### src/rtl/psram_pkg.sv
// Shared types and helpers for the PSRAM exerciser: FSM states, LFSR taps and
// the one-step Galois LFSR function used for both pattern and pass-seed advance.
package psram_pkg;

  typedef enum logic [3:0] {
    IDLE     = 4'd0,
    WR_ISSUE = 4'd1,
    WR_GUARD = 4'd2,
    WR_WAIT  = 4'd3,
    RD_ISSUE = 4'd4,
    RD_GUARD = 4'd5,
    RD_WAIT  = 4'd6,
    PASS_END = 4'd7,
    DONE     = 4'd8
  } tester_state_t;

  localparam logic [15:0] LFSR_TAPS      = 16'hB400;
  localparam int          BYTES_PER_WORD = 2;

  // Right-shifting Galois step: feedback applied when the bit shifted out is 1.
  function automatic logic [15:0] lfsr_step(input logic [15:0] v);
    logic [15:0] sh;
    sh = v >> 1;
    if (v[0]) begin
      lfsr_step = sh ^ LFSR_TAPS;
    end else begin
      lfsr_step = sh;
    end
  endfunction

endpackage

### src/rtl/psram_lfsr16.sv
// Loadable 16-bit Galois LFSR holding the running test pattern.
// value_next exposes the next-cycle value so callers can register it alongside.
module psram_lfsr16
  import psram_pkg::*;
#(
  parameter logic [15:0] SEED = 16'hACE1
) (
  input  logic        clk,
  input  logic        rst_n,
  input  logic        load,
  input  logic        step,
  input  logic [15:0] seed,
  output logic [15:0] value,
  output logic [15:0] value_next
);

  logic [15:0] value_q;
  logic [15:0] value_d;

  always_comb begin
    value_d = value_q;
    if (load) begin
      value_d = seed;
    end else if (step) begin
      value_d = lfsr_step(value_q);
    end else begin
      value_d = value_q;
    end
  end

  always_ff @(posedge clk or negedge rst_n) begin
    if (!rst_n) begin
      value_q <= SEED;
    end else begin
      value_q <= value_d;
    end
  end

  assign value      = value_q;
  assign value_next = value_d;

endmodule

### src/rtl/psram_tester.sv
// Self-checking PSRAM exerciser: writes an LFSR pattern across a word window,
// reads it back through the controller handshake and records mismatches.
module psram_tester
  import psram_pkg::*;
#(
  parameter int          ADDR_W     = 24,
  parameter int          NUM_WORDS  = 256,
  parameter logic [15:0] SEED       = 16'hACE1,
  parameter bit          CONTINUOUS = 1'b0
) (
  input  logic              clk,
  input  logic              rst_n,
  input  logic              start,
  input  logic              mem_ready,
  output logic [ADDR_W-1:0] addr,
  output logic              read_strb,
  output logic              write_strb,
  output logic [15:0]       data_in,
  input  logic [15:0]       data_out,
  output logic              busy,
  output logic              done,
  output logic              pass,
  output logic [15:0]       err_count,
  output logic [ADDR_W-1:0] first_err_addr,
  output logic [15:0]       first_err_exp,
  output logic [15:0]       first_err_got,
  output logic [15:0]       pass_count
);

  localparam int CNT_W = (NUM_WORDS > 1) ? $clog2(NUM_WORDS) : 1;
  localparam logic [CNT_W-1:0]  LAST_WORD = CNT_W'(NUM_WORDS - 1);
  localparam logic [ADDR_W-1:0] ADDR_INC  = ADDR_W'(BYTES_PER_WORD);

  tester_state_t     state_q, state_d;
  logic [ADDR_W-1:0] addr_q, addr_d;
  logic [CNT_W-1:0]  word_cnt_q, word_cnt_d;
  logic [15:0]       pass_seed_q, pass_seed_d;
  logic [15:0]       data_in_q, data_in_d;
  logic              write_strb_q, write_strb_d;
  logic              read_strb_q, read_strb_d;
  logic              busy_q, busy_d;
  logic              done_q, done_d;
  logic              pass_q, pass_d;
  logic [15:0]       err_count_q, err_count_d;
  logic              err_seen_q, err_seen_d;
  logic [ADDR_W-1:0] first_err_addr_q, first_err_addr_d;
  logic [15:0]       first_err_exp_q, first_err_exp_d;
  logic [15:0]       first_err_got_q, first_err_got_d;
  logic [15:0]       pass_count_q, pass_count_d;

  logic        lfsr_load_s;
  logic        lfsr_step_s;
  logic [15:0] lfsr_seed_s;
  logic [15:0] lfsr_val_s;
  logic [15:0] lfsr_next_s;
  logic        last_word_s;

  psram_lfsr16 #(.SEED(SEED)) u_lfsr (
    .clk        (clk),
    .rst_n      (rst_n),
    .load       (lfsr_load_s),
    .step       (lfsr_step_s),
    .seed       (lfsr_seed_s),
    .value      (lfsr_val_s),
    .value_next (lfsr_next_s)
  );

  assign last_word_s = (word_cnt_q == LAST_WORD);

  always_comb begin
    state_d          = state_q;
    addr_d           = addr_q;
    word_cnt_d       = word_cnt_q;
    pass_seed_d      = pass_seed_q;
    done_d           = done_q;
    pass_d           = pass_q;
    err_count_d      = err_count_q;
    err_seen_d       = err_seen_q;
    first_err_addr_d = first_err_addr_q;
    first_err_exp_d  = first_err_exp_q;
    first_err_got_d  = first_err_got_q;
    pass_count_d     = pass_count_q;
    lfsr_load_s      = 1'b0;
    lfsr_step_s      = 1'b0;
    lfsr_seed_s      = pass_seed_q;

    case (state_q)
      IDLE: begin
        if (start && mem_ready) begin
          addr_d           = '0;
          word_cnt_d       = '0;
          lfsr_load_s      = 1'b1;
          err_count_d      = 16'h0000;
          err_seen_d       = 1'b0;
          first_err_addr_d = '0;
          first_err_exp_d  = 16'h0000;
          first_err_got_d  = 16'h0000;
          state_d          = WR_ISSUE;
        end else begin
          state_d = IDLE;
        end
      end
      WR_ISSUE: state_d = WR_GUARD;
      WR_GUARD: state_d = WR_WAIT;
      WR_WAIT: begin
        if (mem_ready) begin
          if (last_word_s) begin
            addr_d      = '0;
            word_cnt_d  = '0;
            lfsr_load_s = 1'b1;
            state_d     = RD_ISSUE;
          end else begin
            addr_d      = addr_q + ADDR_INC;
            word_cnt_d  = word_cnt_q + CNT_W'(1);
            lfsr_step_s = 1'b1;
            state_d     = WR_ISSUE;
          end
        end else begin
          state_d = WR_WAIT;
        end
      end
      RD_ISSUE: state_d = RD_GUARD;
      RD_GUARD: state_d = RD_WAIT;
      RD_WAIT: begin
        if (mem_ready) begin
          if (data_out != lfsr_val_s) begin
            if (err_count_q != 16'hFFFF) begin
              err_count_d = err_count_q + 16'd1;
            end else begin
              err_count_d = err_count_q;
            end
            // First mismatch since start is kept; later passes only add to the count.
            if (!err_seen_q) begin
              err_seen_d       = 1'b1;
              first_err_addr_d = addr_q;
              first_err_exp_d  = lfsr_val_s;
              first_err_got_d  = data_out;
            end else begin
              err_seen_d = err_seen_q;
            end
          end else begin
            err_count_d = err_count_q;
          end
          lfsr_step_s = 1'b1;
          addr_d      = addr_q + ADDR_INC;
          word_cnt_d  = word_cnt_q + CNT_W'(1);
          state_d     = last_word_s ? PASS_END : RD_ISSUE;
        end else begin
          state_d = RD_WAIT;
        end
      end
      PASS_END: begin
        pass_count_d = pass_count_q + 16'd1;
        done_d       = 1'b1;
        pass_d       = (err_count_q == 16'h0000);
        pass_seed_d  = lfsr_step(pass_seed_q);
        if (CONTINUOUS) begin
          addr_d      = '0;
          word_cnt_d  = '0;
          lfsr_load_s = 1'b1;
          lfsr_seed_s = pass_seed_d;
          state_d     = WR_ISSUE;
        end else begin
          state_d = DONE;
        end
      end
      DONE: begin
        if (!start) begin
          state_d = IDLE;
        end else begin
          state_d = DONE;
        end
      end
      default: state_d = IDLE;
    endcase
  end

  // Registered handshake outputs are derived from the state being entered.
  always_comb begin
    write_strb_d = (state_d == WR_ISSUE);
    read_strb_d  = (state_d == RD_ISSUE);
    busy_d       = (state_d != IDLE) && (state_d != DONE);
    if (state_d == WR_ISSUE) begin
      data_in_d = lfsr_next_s;
    end else begin
      data_in_d = data_in_q;
    end
  end

  always_ff @(posedge clk or negedge rst_n) begin
    if (!rst_n) begin
      state_q          <= IDLE;
      addr_q           <= '0;
      word_cnt_q       <= '0;
      pass_seed_q      <= SEED;
      data_in_q        <= 16'h0000;
      write_strb_q     <= 1'b0;
      read_strb_q      <= 1'b0;
      busy_q           <= 1'b0;
      done_q           <= 1'b0;
      pass_q           <= 1'b0;
      err_count_q      <= 16'h0000;
      err_seen_q       <= 1'b0;
      first_err_addr_q <= '0;
      first_err_exp_q  <= 16'h0000;
      first_err_got_q  <= 16'h0000;
      pass_count_q     <= 16'h0000;
    end else begin
      state_q          <= state_d;
      addr_q           <= addr_d;
      word_cnt_q       <= word_cnt_d;
      pass_seed_q      <= pass_seed_d;
      data_in_q        <= data_in_d;
      write_strb_q     <= write_strb_d;
      read_strb_q      <= read_strb_d;
      busy_q           <= busy_d;
      done_q           <= done_d;
      pass_q           <= pass_d;
      err_count_q      <= err_count_d;
      err_seen_q       <= err_seen_d;
      first_err_addr_q <= first_err_addr_d;
      first_err_exp_q  <= first_err_exp_d;
      first_err_got_q  <= first_err_got_d;
      pass_count_q     <= pass_count_d;
    end
  end

  assign addr           = addr_q;
  assign write_strb     = write_strb_q;
  assign read_strb      = read_strb_q;
  assign data_in        = data_in_q;
  assign busy           = busy_q;
  assign done           = done_q;
  assign pass           = pass_q;
  assign err_count      = err_count_q;
  assign first_err_addr = first_err_addr_q;
  assign first_err_exp  = first_err_exp_q;
  assign first_err_got  = first_err_got_q;
  assign pass_count     = pass_count_q;

endmodule

### config.mk
export PLATFORM = asap7
export DESIGN_NAME = psram_tester
export DESIGN_NICKNAME = d
export VERILOG_FILES = /design/src/rtl/psram_pkg.sv /design/src/rtl/psram_lfsr16.sv /design/src/rtl/psram_tester.sv
export SDC_FILE = /design/constraint.sdc
export NUM_CORES = 1
export LEC_CHECK = 0
export ABC_AREA = 1
export BUFFER_PORTS_ARGS = -buffer_cell BUFx2_ASAP7_75t_R
export CORE_ASPECT_RATIO = 0.5
export CORE_UTILIZATION = 64
export CORNER = WC
export CTS_CLUSTER_SIZE = 10
export DETAILED_ROUTE_END_ITERATION = 6
export GPL_TIMING_DRIVEN = 0
export PLACE_DENSITY = 0.88
export SYNTH_ARGS = -nofsm -noshare
export SYNTH_HDL_FRONTEND = slang
export SYNTH_SLANG_ARGS = --single-unit
### constraint.sdc
# times in ps, capacitances in fF
create_clock -name clk -period 775 [get_ports clk]
set_input_delay 38.75 -clock clk [delete_from_list [all_inputs] [get_ports clk]]
set_output_delay 38.75 -clock clk [all_outputs]
set_load 2 [all_outputs]
Word level (Yosys, flattened, before mapping) --
Cells that the tools add are included.
Cells by class: add/sub/neg operators 4, equality and inequality tests 20, mux-type cells 50, bitwise gates (word level) 2, reduce and logical (&&, ||, !) cells 11
Operator list (number):
- $mux W16 | 14
- $mux W24 | 7
- $pmux W16 S2 | 3
- $pmux W24 S3 | 1
- $pmux W24 S2 | 1
- $pmux W4 S9 | 1
- $add A16 B1 Y16 const B | 2
- $mux W8 | 4
- $add A24 B2 Y24 const B | 1
- $pmux W8 S3 | 1
- $eq A4 B3 Y1 const B | 5
- $logic_not A16 Y1 | 1
- $ne A16 B16 Y1 | 1
- $ne A16 B16 Y1 const B | 1
- $ne A2 B2 Y1 const B | 6
- $mux W1 | 10
- $reduce_and A5 Y1 | 2
- $add A8 B1 Y8 const B | 1
- $eq A4 B1 Y1 const B | 2
- $eq A4 B2 Y1 const B | 2
- $eq A8 B8 Y1 const B | 1
- $mux W4 | 2
- $not A3 Y4 | 2
- $reduce_and A4 Y1 | 2
- other kinds (10) | 14
Storage, ports and cells: register bits after elaboration 178, bits of input ports 20

Logic depth before layout (Yosys ltp) --
Gate-level depths: netlist (run 1).
word-level depth 6, depth in mapped cells 12, depth with buffers taken out 10

By module --
A second synthesis (run 1) with hierarchy kept.
Unflattened totals: cell total of the unflattened synthesis 1066, area total of the unflattened synthesis 153.148 sq um
Modules (own cells, without submodules):
- psram_tester | instances 1, cells an instance 955, area an instance 138.058 sq um, seq. area each 60.653 sq um
- psram_lfsr16 | instances 1, cells an instance 111, area an instance 15.090 sq um, seq. area each 6.065 sq um

Worst setup path after synthesis (run 1) --
No wires, ideal clock.
path kind reg2reg, from register state_q[2], to register addr_q[12], in the netlist addr[12], library setup time 34.4 ps, data arrival time 474.6 ps, required time 740.6 ps, setup slack 266.1 ps, stages on the path, launching flop included 11, buffers on the path 1, clock period less this slack 508.9 ps, path through DFFASRHQNx1 > NAND2x2 > INVx1 > NAND2x2 > NAND2x2 > NAND2x2 > NAND2x2 > INVx3 > BUFx3 > OA21x2 > OA21x2
Between the ends: cells in the longest elaborated chain, start to end 3, elaborated cells between the ends (all ways) 9, those cells by class 5 x eq/ne; 1 x mux; 3 x reduce/logical
RTL lines:
- start, declared | RTL line psram_tester.sv:34 | tester_state_t state_q, state_d;
- start signal, assigned | RTL line psram_tester.sv:209 | state_q <= state_d;
- $eq A4 B2 Y1, or another cell as far along | RTL line psram_tester.sv:87 | case (state_q)
- $ne A2 B2 Y1 (no line) / $reduce_bool A3 Y1 (equally long branches)
- $reduce_and A4 Y1 (no line)
- end signal, assigned | RTL line psram_tester.sv:210 | addr_q <= addr_d;
- end, declared | RTL line psram_tester.sv:35 | logic [ADDR_W-1:0] addr_q, addr_d;
Parallel ways exist; a longest one is shown, timed or not. A chain may end at the register's enable or synchronous reset.

Worst setup path after layout (run 1) --
from register state_q[0], to register addr_q[12], in the netlist addr[12]
The elaborated chain is that of the path after synthesis.

==> flow_summary.yaml, run 1 <==
status:
  outcome: "finished clean"
cts:
  root_buffer: "BUFx8"
  htree_levels: 4
  cts_tree: "built"
  cts_setup_buffers: 0
  clockBufferDepth: 2
  postCtsHoldBufs: 28
  clkLatencyLatePin_ps: 115
  cts_buffers: 17
  clk_pin_slew_worst_paths_ps: 20
  clock-sinks: 176
placement:
  gp_congestion: 0.5804
  hpwl_um: 2440
  portBuffers: 150
sta:
  fin_crit_sh_pct: 75.51
  fmax_mhz: 1709
  hold_slack_ps: 1.517
  skew_ps: 9.598
  worstMarginPinSlew_ps: 145.7
  grt_setup_unrepaired: "false"
  min_period_ps: 585.2
  slew_violations: 0
  finalHoldViolCount: 0
  finalSetupTns_ps: 0
  slew_headroom_pct: 54.47
  setup_viol: 0
detailed_routing:
  antenna_left: 0
  vias: 10961
  first_iter_violations: 270
  wl_per_cell_um: 2.084
  vias_per_cell: 7.058
  drc: 0
  dr.pass1.iters: 4
  drt_wl_total_um: 3237
synthesis:
  synthTopCellsByArea: "DFFASRHQNx1, OAI21x1, NAND2x1"
  ys_types: 37
  ys.flop_type: "DFFASRHQNx1"
  ys_warn_count: 1
  ys_ff_latch: 176
  yosys.area.top_type: "DFFASRHQNx1"
  synth_area_um2: 153.6
  synthArstFlopShare_pct: 100.0
  syn_area_per_cell_um2: 0.1417
  seq_area_frac_synth_pct: 43.42
  synth_cells: 1084
  synth_top_area_share_pct: 43.42
floorplanning:
  die_h_um: 12.96
  die_area_um2: 309.8
  initial_utilization_pct: 65.05
  die_w_um: 23.91
  pin_count: 153
  core_um2: 236.2
  rows: 40
worst_setup_path:
  worstPathCellList: "INVx1 -> NOR2x1 -> NAND2x2 -> NAND2x2 -> NAND2x2 -> NAND2x2 -> INVx3 -> BUFx3 -> OA21x2 -> OA21x2"
  path_max_fanout: 10
  start_kind: "flop"
  critPathArrivalTime_ps: 664
  worst_path_largest_cell_delay_ps: 122
  path_common_cell: "NAND2x2"
  cp.required_ps: 854
  critPathSlowestCell: "DFFASRHQNx1"
  worstSetupEndpointType: "flop"
  crit_type: "reg2reg"
final_layout:
  antenna_cells: 0
  final_layout_size_suffix_gt1_share_pct: 26.21
  fin_nets: 1480
  area_delta_synth_final_pct: 20.45
power:
  p_leak_nw: 1997
  vdd_drop_max_mv: 4.248
  p_per_area_nw_per_um2: 5007
global_routing:
  grt_pass1_wl_um: 5135
  grt_pass1_vias: 10175
  gr-total-overflow: 0
  grt_use_total_pct: 12.98
  grt_max_degree: 66
hold_path:
  hp-class: "in2reg"
run:
  drv_cap: 0
==> routing by layer <==
metal | GRT usage (%) | routed length [um] | up-vias
M4 | 3.862 | 441 | 151
M3 | 26.93 | 1638 | 906
M5 | 3.194 | 119 | 0
M2 | 29.81 | 1038 | 5923
M6 | 0 | 0 | 0
M7 | 0 | 0 | -
M1 | - | - | 3981
==> critical path: cells and delay by family (launching register included) <==
kind	cells	cell delay, ps
flip-flops	1	122
buffers and inverters	3	131
AND/OR/NAND/NOR	5	215
AO/OA/AOI/OAI	2	76
==> cell families after synthesis <==
group | share of synthesized area (%)
other | 0.05694
AOI/OAI and AO/OA | 19.61
xor gates and xnor gates | 5.219
buffers and inverters | 9.091
DFF | 43.42
and+or+nand+nor | 22.59
==> through the flow <==
stage	power, mW	cell area, um2	worst slack (ps)	util [%]	cells
final	0.9267	185.1	189.8	78.35	1553
after global routing	0.9568	185.1	168.2	78.35	1553
after CTS	0.9249	185.0	188.6	78.32	1552
after detailed placement	0.6909	175.6	197.1	74.34	1492
after global placement	0.6821	174.6	2.575	73.93	1490
after floorplan	0.5949	161.3	266.1	-	1260
==> worst paths after layout <==
kind	start	cells after the start	slack [ps]	endpoint
worst max register to register	state_q[0]	10	190	addr[12]
worst max-delay path	state_q[0]	10	190	addr[12]
worst min-delay path	data_out[1]	4	2	first_err_got[1]
worst min register to register	first_err_got[2]	1	82	first_err_got[2]
min in group asynchronous	rst_n	4	5	first_err_got[5]
max in group asynchronous	rst_n	4	663	u_lfsr.value[7]
==> cell usage after synthesis (4+ instances only) <==
library cell	n
OAI21x1	157
NAND2x2	12
AO21x1	31
XNOR2x2	17
NOR3x1	6
BUFx3	10
DFFASRHQNx1	176
OA21x2	12
NAND3x1	50
AND2x2	17
INVx2	6
BUFx2	42
XOR2x2	33
AOI21x1	50
AO32x1	9
AND3x1	20
INVx1	185
AND4x1	4
NOR2x1	94
NAND2x1	96
BUFx6f	4
OR3x1	22
NOR2x2	6
==> cell type report <==
| class | count | area, um2 |
|---|---|---|
| clock inverters | 6 | 0.5249 |
| clock buffers | 26 | 6.736 |
| multi-input cells | 650 | 72.87 |
| tie cells | 178 | 7.786 |
| repair buffers | 181 | 14.13 |
| flip-flops and latches | 176 | 66.72 |
| inverters | 196 | 8.835 |
| fillers | 1025 | 51.13 |
| well taps | 80 | 2.333 |
| plain buffers | 60 | 5.132 |
==> cell usage in the layout (no fill, tap or decap), types with 5 or more instances in the layout <==
cell         synthesis  final
INVx1              185    185
NAND3x1             50     50
NAND2x1             96     96
AND2x2              17     17
INVx2                6      6
INVx3                3      5
XOR2x2              33     33
DFFASRHQNx1        176    176
BUFx2               42    221
TIEHIx1              1    176
NOR2x1              94     94
OA21x2              12     12
BUFx8                0      8
AOI21x1             50     50
BUFx16f              0     16
AO21x1              31     31
NOR3x1               6      6
OAI21x1            157    157
NAND2x2             12     12
AO32x1               9      9
OR3x1               22     22
NOR2x2               6      6
BUFx3               10     10
XNOR2x2             17     17
AND3x1              20     20
==> report_power, final <==
part           internal (mW)  leakage (nW)  switching [mW]  total (mW)
sequential             0.243           356          0.0477       0.291
clock                  0.145           152          0.0867       0.232
combinational          0.163          1490           0.238       0.403
Power figures use the tool's default switching activity.
==> run 2, diff against run 1 <==
--- a/config.mk
+++ b/config.mk
@@ -5,15 +5,15 @@
 export SDC_FILE = /design/constraint.sdc
 export NUM_CORES = 1
 export LEC_CHECK = 0
-export ABC_AREA = 1
+export ABC_AREA = 0
 export BUFFER_PORTS_ARGS = -buffer_cell BUFx2_ASAP7_75t_R
 export CORE_ASPECT_RATIO = 0.5
-export CORE_UTILIZATION = 64
+export CORE_UTILIZATION = 58
 export CORNER = WC
 export CTS_CLUSTER_SIZE = 10
 export DETAILED_ROUTE_END_ITERATION = 6
 export GPL_TIMING_DRIVEN = 0
-export PLACE_DENSITY = 0.88
+export PLACE_DENSITY = 0.82
 export SYNTH_ARGS = -nofsm -noshare
 export SYNTH_HDL_FRONTEND = slang
 export SYNTH_SLANG_ARGS = --single-unit
==> constraint.sdc (replaced) <==
# times in ps, capacitances in fF
create_clock -name clk -period 582 [get_ports clk]
set_input_delay 29.1 -clock clk [delete_from_list [all_inputs] [get_ports clk]]
set_output_delay 29.1 -clock clk [all_outputs]
set_load 2 [all_outputs]
==> run 2 against run 1 <==
  * Sequential power up 69%
  * Utilization down 1.9 points
  * Critical endpoint is now first_err_addr[2]
  * Power up 33%
  * Largest cell class is now flip-flops and latches
  * Wire length down 8.6%
==> flow_summary.yaml, run 2 <==
status:
  outcome: "finished clean"
worst_setup_path:
  path_max_fanout: 10
  start_kind: "flop"
  cp.required_ps: 669
  worstSetupEndpointType: "flop"
  critPathArrivalTime_ps: 663
  crit_type: "reg2reg"
final_layout:
  antenna_cells: 0
  final_design_area_no_fill_um2: 164.3
  final_cell_mix: "BUFx2, DFFASRHQNx1, TIEHIx1"
  final_layout_size_suffix_gt1_share_pct: 38.81
  area_delta_synth_final_pct: 28.50
  fin_nets: 1303
  layout_commonest_cell: "BUFx2"
synthesis:
  yosys.area.top_type: "DFFASRHQNx1"
  synth_commonest_cells: "DFFASRHQNx1, INVx1, OAI22x1"
  ys_warn_count: 1
  synth.most_common_cell: "DFFASRHQNx1"
  ys_types: 40
  synth_top_area_share_pct: 52.18
  synth_cells: 835
  synth_area_um2: 127.9
  syn_area_per_cell_um2: 0.1531
  synthTopCellsByArea: "DFFASRHQNx1, OAI22x1, XNOR2x2"
  ys.flop_type: "DFFASRHQNx1"
  seq_area_frac_synth_pct: 52.18
  synthArstFlopShare_pct: 100.0
  ys_ff_latch: 176
hold_path:
  hp-class: "in2reg"
power:
  vdd_drop_max_mv: 3.229
  p_per_area_nw_per_um2: 7498
  p_leak_nw: 1863
  finalPower_mw: 1.232
cts:
  clockBufferDepth: 2
  clock-sinks: 176
  clkLatencyLatePin_ps: 126
  root_buffer: "BUFx4"
  htree_levels: 4
  cts_tree: "built"
  cts_buffers: 17
  clk_pin_slew_worst_paths_ps: 27
placement:
  place_area_um2: 150.1
  dpl_worst_slack_ps: -71.04
  gp_congestion: 0.5835
  portBuffers: 150
  hpwl_um: 2037
detailed_routing:
  dr.pass1.iters: 4
  wl_per_cell_um: 2.156
  drt_wl_total_um: 2958
  drc: 0
  vias: 9722
  vias_per_cell: 7.086
  antenna_left: 0
  first_iter_violations: 180
floorplanning:
  core_um2: 215.0
  rows: 38
  pin_count: 153
  initial_utilization_pct: 59.47
  die_area_um2: 287.4
  die_w_um: 23.00
  die_h_um: 12.50
sta:
  fin_ws_ps: 6.171
  slew_violations: 0
  worstMarginPinSlew_ps: 226.0
  fmax_mhz: 1737
  slew_headroom_pct: 29.38
  hold_slack_ps: 5.313
  setup_viol: 0
  finalSetupTns_ps: 0
  grt_setup_unrepaired: "true"
  finalHoldViolCount: 0
  fin_crit_sh_pct: 98.94
  skew_ps: 8.724
  min_period_ps: 575.8
run:
  drv_cap: 0
global_routing:
  grt_pass1_vias: 8947
  grt_use_total_pct: 12.61
  grt_pass1_wl_um: 4571
  gr-total-overflow: 0
  grt_max_degree: 64
[run 2: cell count changes after synthesis, sizes merged, moves of 20 or more]
cell | previous run | this run
AND2 | 18 | 53
AOI21 | 50 | 17
INV | 196 | 162
NAND2 | 108 | 33
NAND3 | 51 | 0
NOR2 | 100 | 18
OAI21 | 157 | 16
OAI22 | 3 | 73
OR4 | 1 | 21
XNOR2 | 17 | 44
XOR2 | 33 | 4
[run 2: logic make-up (layout without fill, tap and decap cells)]
kind of cell	Yosys count	in the layout	synth area share, %
and+or+nand+nor	198	198	14.47
buffers and inverters	212	497	8.564
xor gates and xnor gates	48	48	6.021
AOI/OAI and AO/OA	198	198	18.59
DFF	176	176	52.18
adders and majority gates	1	1	0.1026
other	2	178	0.06842
[run 2: cell type report]
cell class / count / area [um2]
sequential: 176 / 66.72
fill: 1005 / 50.68
multi-input combinational: 445 / 50.34
timing repair buffer: 255 / 19.95
tie: 178 / 7.786
inverter: 162 / 7.115
buffer: 48 / 5.045
clock buffer: 25 / 4.549
tap: 76 / 2.216
clock inverter: 7 / 0.5686
[run 2: critical path, stage by stage, from the launching register on]
cell	delay [ps]
DFFASRHQNx1	107
XNOR2x2	68
OR4x1	59
OR5x1	64
OR3x2	71
NAND2x2	26
AOI22x1	32
BUFx6f	42
BUFx6f	38
OAI22x1	24
[run 2: worst paths after layout]
| kind | depth (start not counted) | slack [ps] | to | from |
|---|---|---|---|---|
| min reg2reg | 1 | 76 | first_err_addr[23] | addr[23] |
| max in group asynchronous | 6 | 308 | u_lfsr.value[7] | rst_n |
| min in group asynchronous | 4 | 16 | err_count[13] | rst_n |
| max | 9 | 6 | first_err_addr[2] | u_lfsr.value[15] |
| max reg2reg | 9 | 6 | first_err_addr[2] | u_lfsr.value[15] |
| min | 6 | 5 | first_err_got[6] | data_out[6] |
[run 2: through the flow]
stage                     util (%)  instances
after floorplan                  -       1011
after global placement       69.18       1237
after CTS                    75.54       1357
after global routing         76.42       1372
final                        76.42       1372
after detailed placement     69.84       1240
[run 2: power breakdown]
| group | switching [mW] | internal [mW] | leakage [nW] |
|---|---|---|---|
| clock | 0.102 | 0.129 | 101 |
| combinational | 0.246 | 0.261 | 1380 |
| sequential | 0.102 | 0.391 | 381 |
[run 2: timing repair]
| action | in CTS | in global routing |
|---|---|---|
| pin swaps | 12 | 11 |
| hold endpoints to repair | 109 | 1 |
| setup endpoints to repair | 109 | 88 |
| setup buffers | 30 | 15 |
| resized for setup | 39 | 24 |
| cloned | 1 | 0 |
| hold buffers | 55 | 1 |
[run 2: layer usage]
metal | wire, um | vias to the layer above | share of wire (%) | track usage, %
M1 | - | 3445 | - | -
M2 | 945 | 5279 | 32 | 28.84
M3 | 1455 | 866 | 49 | 25.81
M4 | 431 | 132 | 15 | 3.588
M5 | 125 | 0 | 4.2 | 3.786
M6 | 0 | 0 | 0 | 0
M7 | 0 | - | 0 | 0
==> run 3, diff against run 2 <==
--- a/config.mk
+++ b/config.mk
@@ -8,12 +8,13 @@
 export ABC_AREA = 0
 export BUFFER_PORTS_ARGS = -buffer_cell BUFx2_ASAP7_75t_R
 export CORE_ASPECT_RATIO = 0.5
-export CORE_UTILIZATION = 58
+export CORE_UTILIZATION = 59
 export CORNER = WC
+export CTS_BUF_LIST = BUFx4_ASAP7_75t_R BUFx8_ASAP7_75t_R
 export CTS_CLUSTER_SIZE = 10
 export DETAILED_ROUTE_END_ITERATION = 6
 export GPL_TIMING_DRIVEN = 0
-export PLACE_DENSITY = 0.82
+export PLACE_DENSITY = 0.84
 export SYNTH_ARGS = -nofsm -noshare
 export SYNTH_HDL_FRONTEND = slang
 export SYNTH_SLANG_ARGS = --single-unit
==> run 3 against run 2 <==
  * Setup slack lost 11 ps
  * The run now ends with negative setup slack unresolved
  * Die area shrank 1.5%
  * Clock skew about the same
  * Critical path depth stayed put
  * Via count fell by 0.31%
==> flow_summary.yaml, run 3 (synthesized netlist as in run 2, its figures left out) <==
sta:
  min_period_ps: 586.3
  slew_headroom_pct: 57.47
  setup_viol: 19
  finalSetupTns_ps: -30.96
  slew_violations: 0
  hold_slack_ps: 9.013
  fin_crit_sh_pct: 100.7
  skew_ps: 8.762
  finalHoldViolCount: 0
  fin_ws_ps: -4.345
  grt_setup_unrepaired: "true"
  fmax_mhz: 1705
  worstMarginPinSlew_ps: 136.1
floorplanning:
  rows: 38
  die_h_um: 12.41
  initial_utilization_pct: 59.94
  die_w_um: 22.82
  die_area_um2: 283.1
  pin_count: 153
  core_um2: 213.3
worst_setup_path:
  path_common_cell: "BUFx6f"
  cp.required_ps: 665
  start_kind: "flop"
  crit_type: "reg2reg"
  path_max_fanout: 10
  worstPathCellList: "XNOR2x2 -> OR4x1 -> OR5x1 -> OR3x1 -> NAND2x1 -> AOI22x1 -> BUFx6f -> BUFx6f -> OAI22x1"
  worstSetupEndpointType: "flop"
  critPathArrivalTime_ps: 669
  rr_worst_depth: 9
  cp.depth: 9
  worst_path_largest_cell_delay_ps: 111
  critPathBufInv: 2
  critical_path.top_delay_family: "simple AND/OR/NAND/NOR gates"
  critPathSlowestCell: "DFFASRHQNx1"
detailed_routing:
  vias_per_cell: 7.054
  wl_per_cell_um: 2.114
  drt_wl_total_um: 2904
  vias: 9692
  dr.pass1.iters: 4
  first_iter_violations: 295
  drc: 0
  antenna_left: 0
power:
  p_leak_nw: 1829
  finalPower_mw: 1.200
  p_per_area_nw_per_um2: 7344
  vdd_drop_max_mv: 3.513
cts:
  clkLatencyLatePin_ps: 122
  clk_pin_slew_worst_paths_ps: 29
  cts_tree: "built"
  clock-sinks: 176
  htree_levels: 4
  cts_buffers: 17
  root_buffer: "BUFx4"
  clockBufferDepth: 2
final_layout:
  area_delta_synth_final_pct: 27.81
  final_cell_mix: "BUFx2, DFFASRHQNx1, TIEHIx1"
  antenna_cells: 0
  fin_nets: 1305
  layout_commonest_cell: "BUFx2"
  final_util_pct: 76.61
  layoutNonFillerInstCount: 1374
  final_design_area_no_fill_um2: 163.4
  final_layout_size_suffix_gt1_share_pct: 38.75
placement:
  hpwl_um: 2003
  dpl_worst_slack_ps: -75.48
  place_inst: 1239
  place_area_um2: 149.7
  gp_congestion: 0.5798
  portBuffers: 150
run:
  drv_cap: 0
global_routing:
  grt_pass1_wl_um: 4497
  grt_max_degree: 67
  grt_pass1_vias: 8767
  grt_use_total_pct: 12.48
  gr-total-overflow: 0
hold_path:
  worstHoldPathCells: 5
  hp-class: "in2reg"
status:
  outcome: "finished with violations"
  violations: "negative setup slack"
run 3: changes by cell type in the layout (fill, tap and decap cells not counted), moves of 2 or more:
cell / change
BUFx8: +16
BUFx10: -19
BUFx2: +3
BUFx6f: -4
BUFx3: -2
BUFx4: +2
INVx5: +2
run 3: routing by layer:
metal  track usage [%]  wire length [um]  up-vias
M7                   0                 0        -
M6                   0                 0        0
M5               3.433               109        0
M4               3.391               379      134
M3               25.18              1432      783
M2               29.45               983     5326
M1                   -                 -     3449
run 3: power by group:
group	total, mW	switching [mW]	internal (mW)	leakage, nW
Sequential	0.493	0.102	0.390	381
Clock	0.198	0.105	0.0927	77.4
Combinational	0.509	0.245	0.263	1370
Total	1.20	0.453	0.746	1830
run 3: worst paths after layout:
kind,from,end,slack (ps)
worst max-delay path,u_lfsr.value[15],first_err_got[10],-4
worst min-delay path,mem_ready,state_q[0],9
worst max register to register,u_lfsr.value[15],first_err_got[10],-4
worst min register to register,done,done,81
max in group asynchronous,rst_n,lfsr_seed_s[15],389
min in group asynchronous,rst_n,pass_count[6],25
run 3: what timing repair did:
action / CTS / global route
gates cloned: 1 / 0
pin swaps: 13 / 11
hold buffers: 55 / 1
hold endpoints to repair: 107 / 5
setup buffers: 27 / 23
endpoints found under the setup margin: 106 / 86
run 3: worst min-delay path, stage by stage:
cell and delay [ps]:
BUFx2 19, BUFx2 34, AOI21x1 20, NOR3x1 26, INVx1 23
run 3: area by class of cell:
cell class / instances / area, um2
clock inverters: 12 / 1.239
flip-flops and latches: 176 / 66.72
tie cells: 178 / 7.786
plain buffers: 47 / 4.986
fillers: 1025 / 49.89
repair buffers: 258 / 19.80
multi-input cells: 445 / 50.27
clock buffers: 20 / 3.281
inverters: 162 / 7.115
well taps: 76 / 2.216
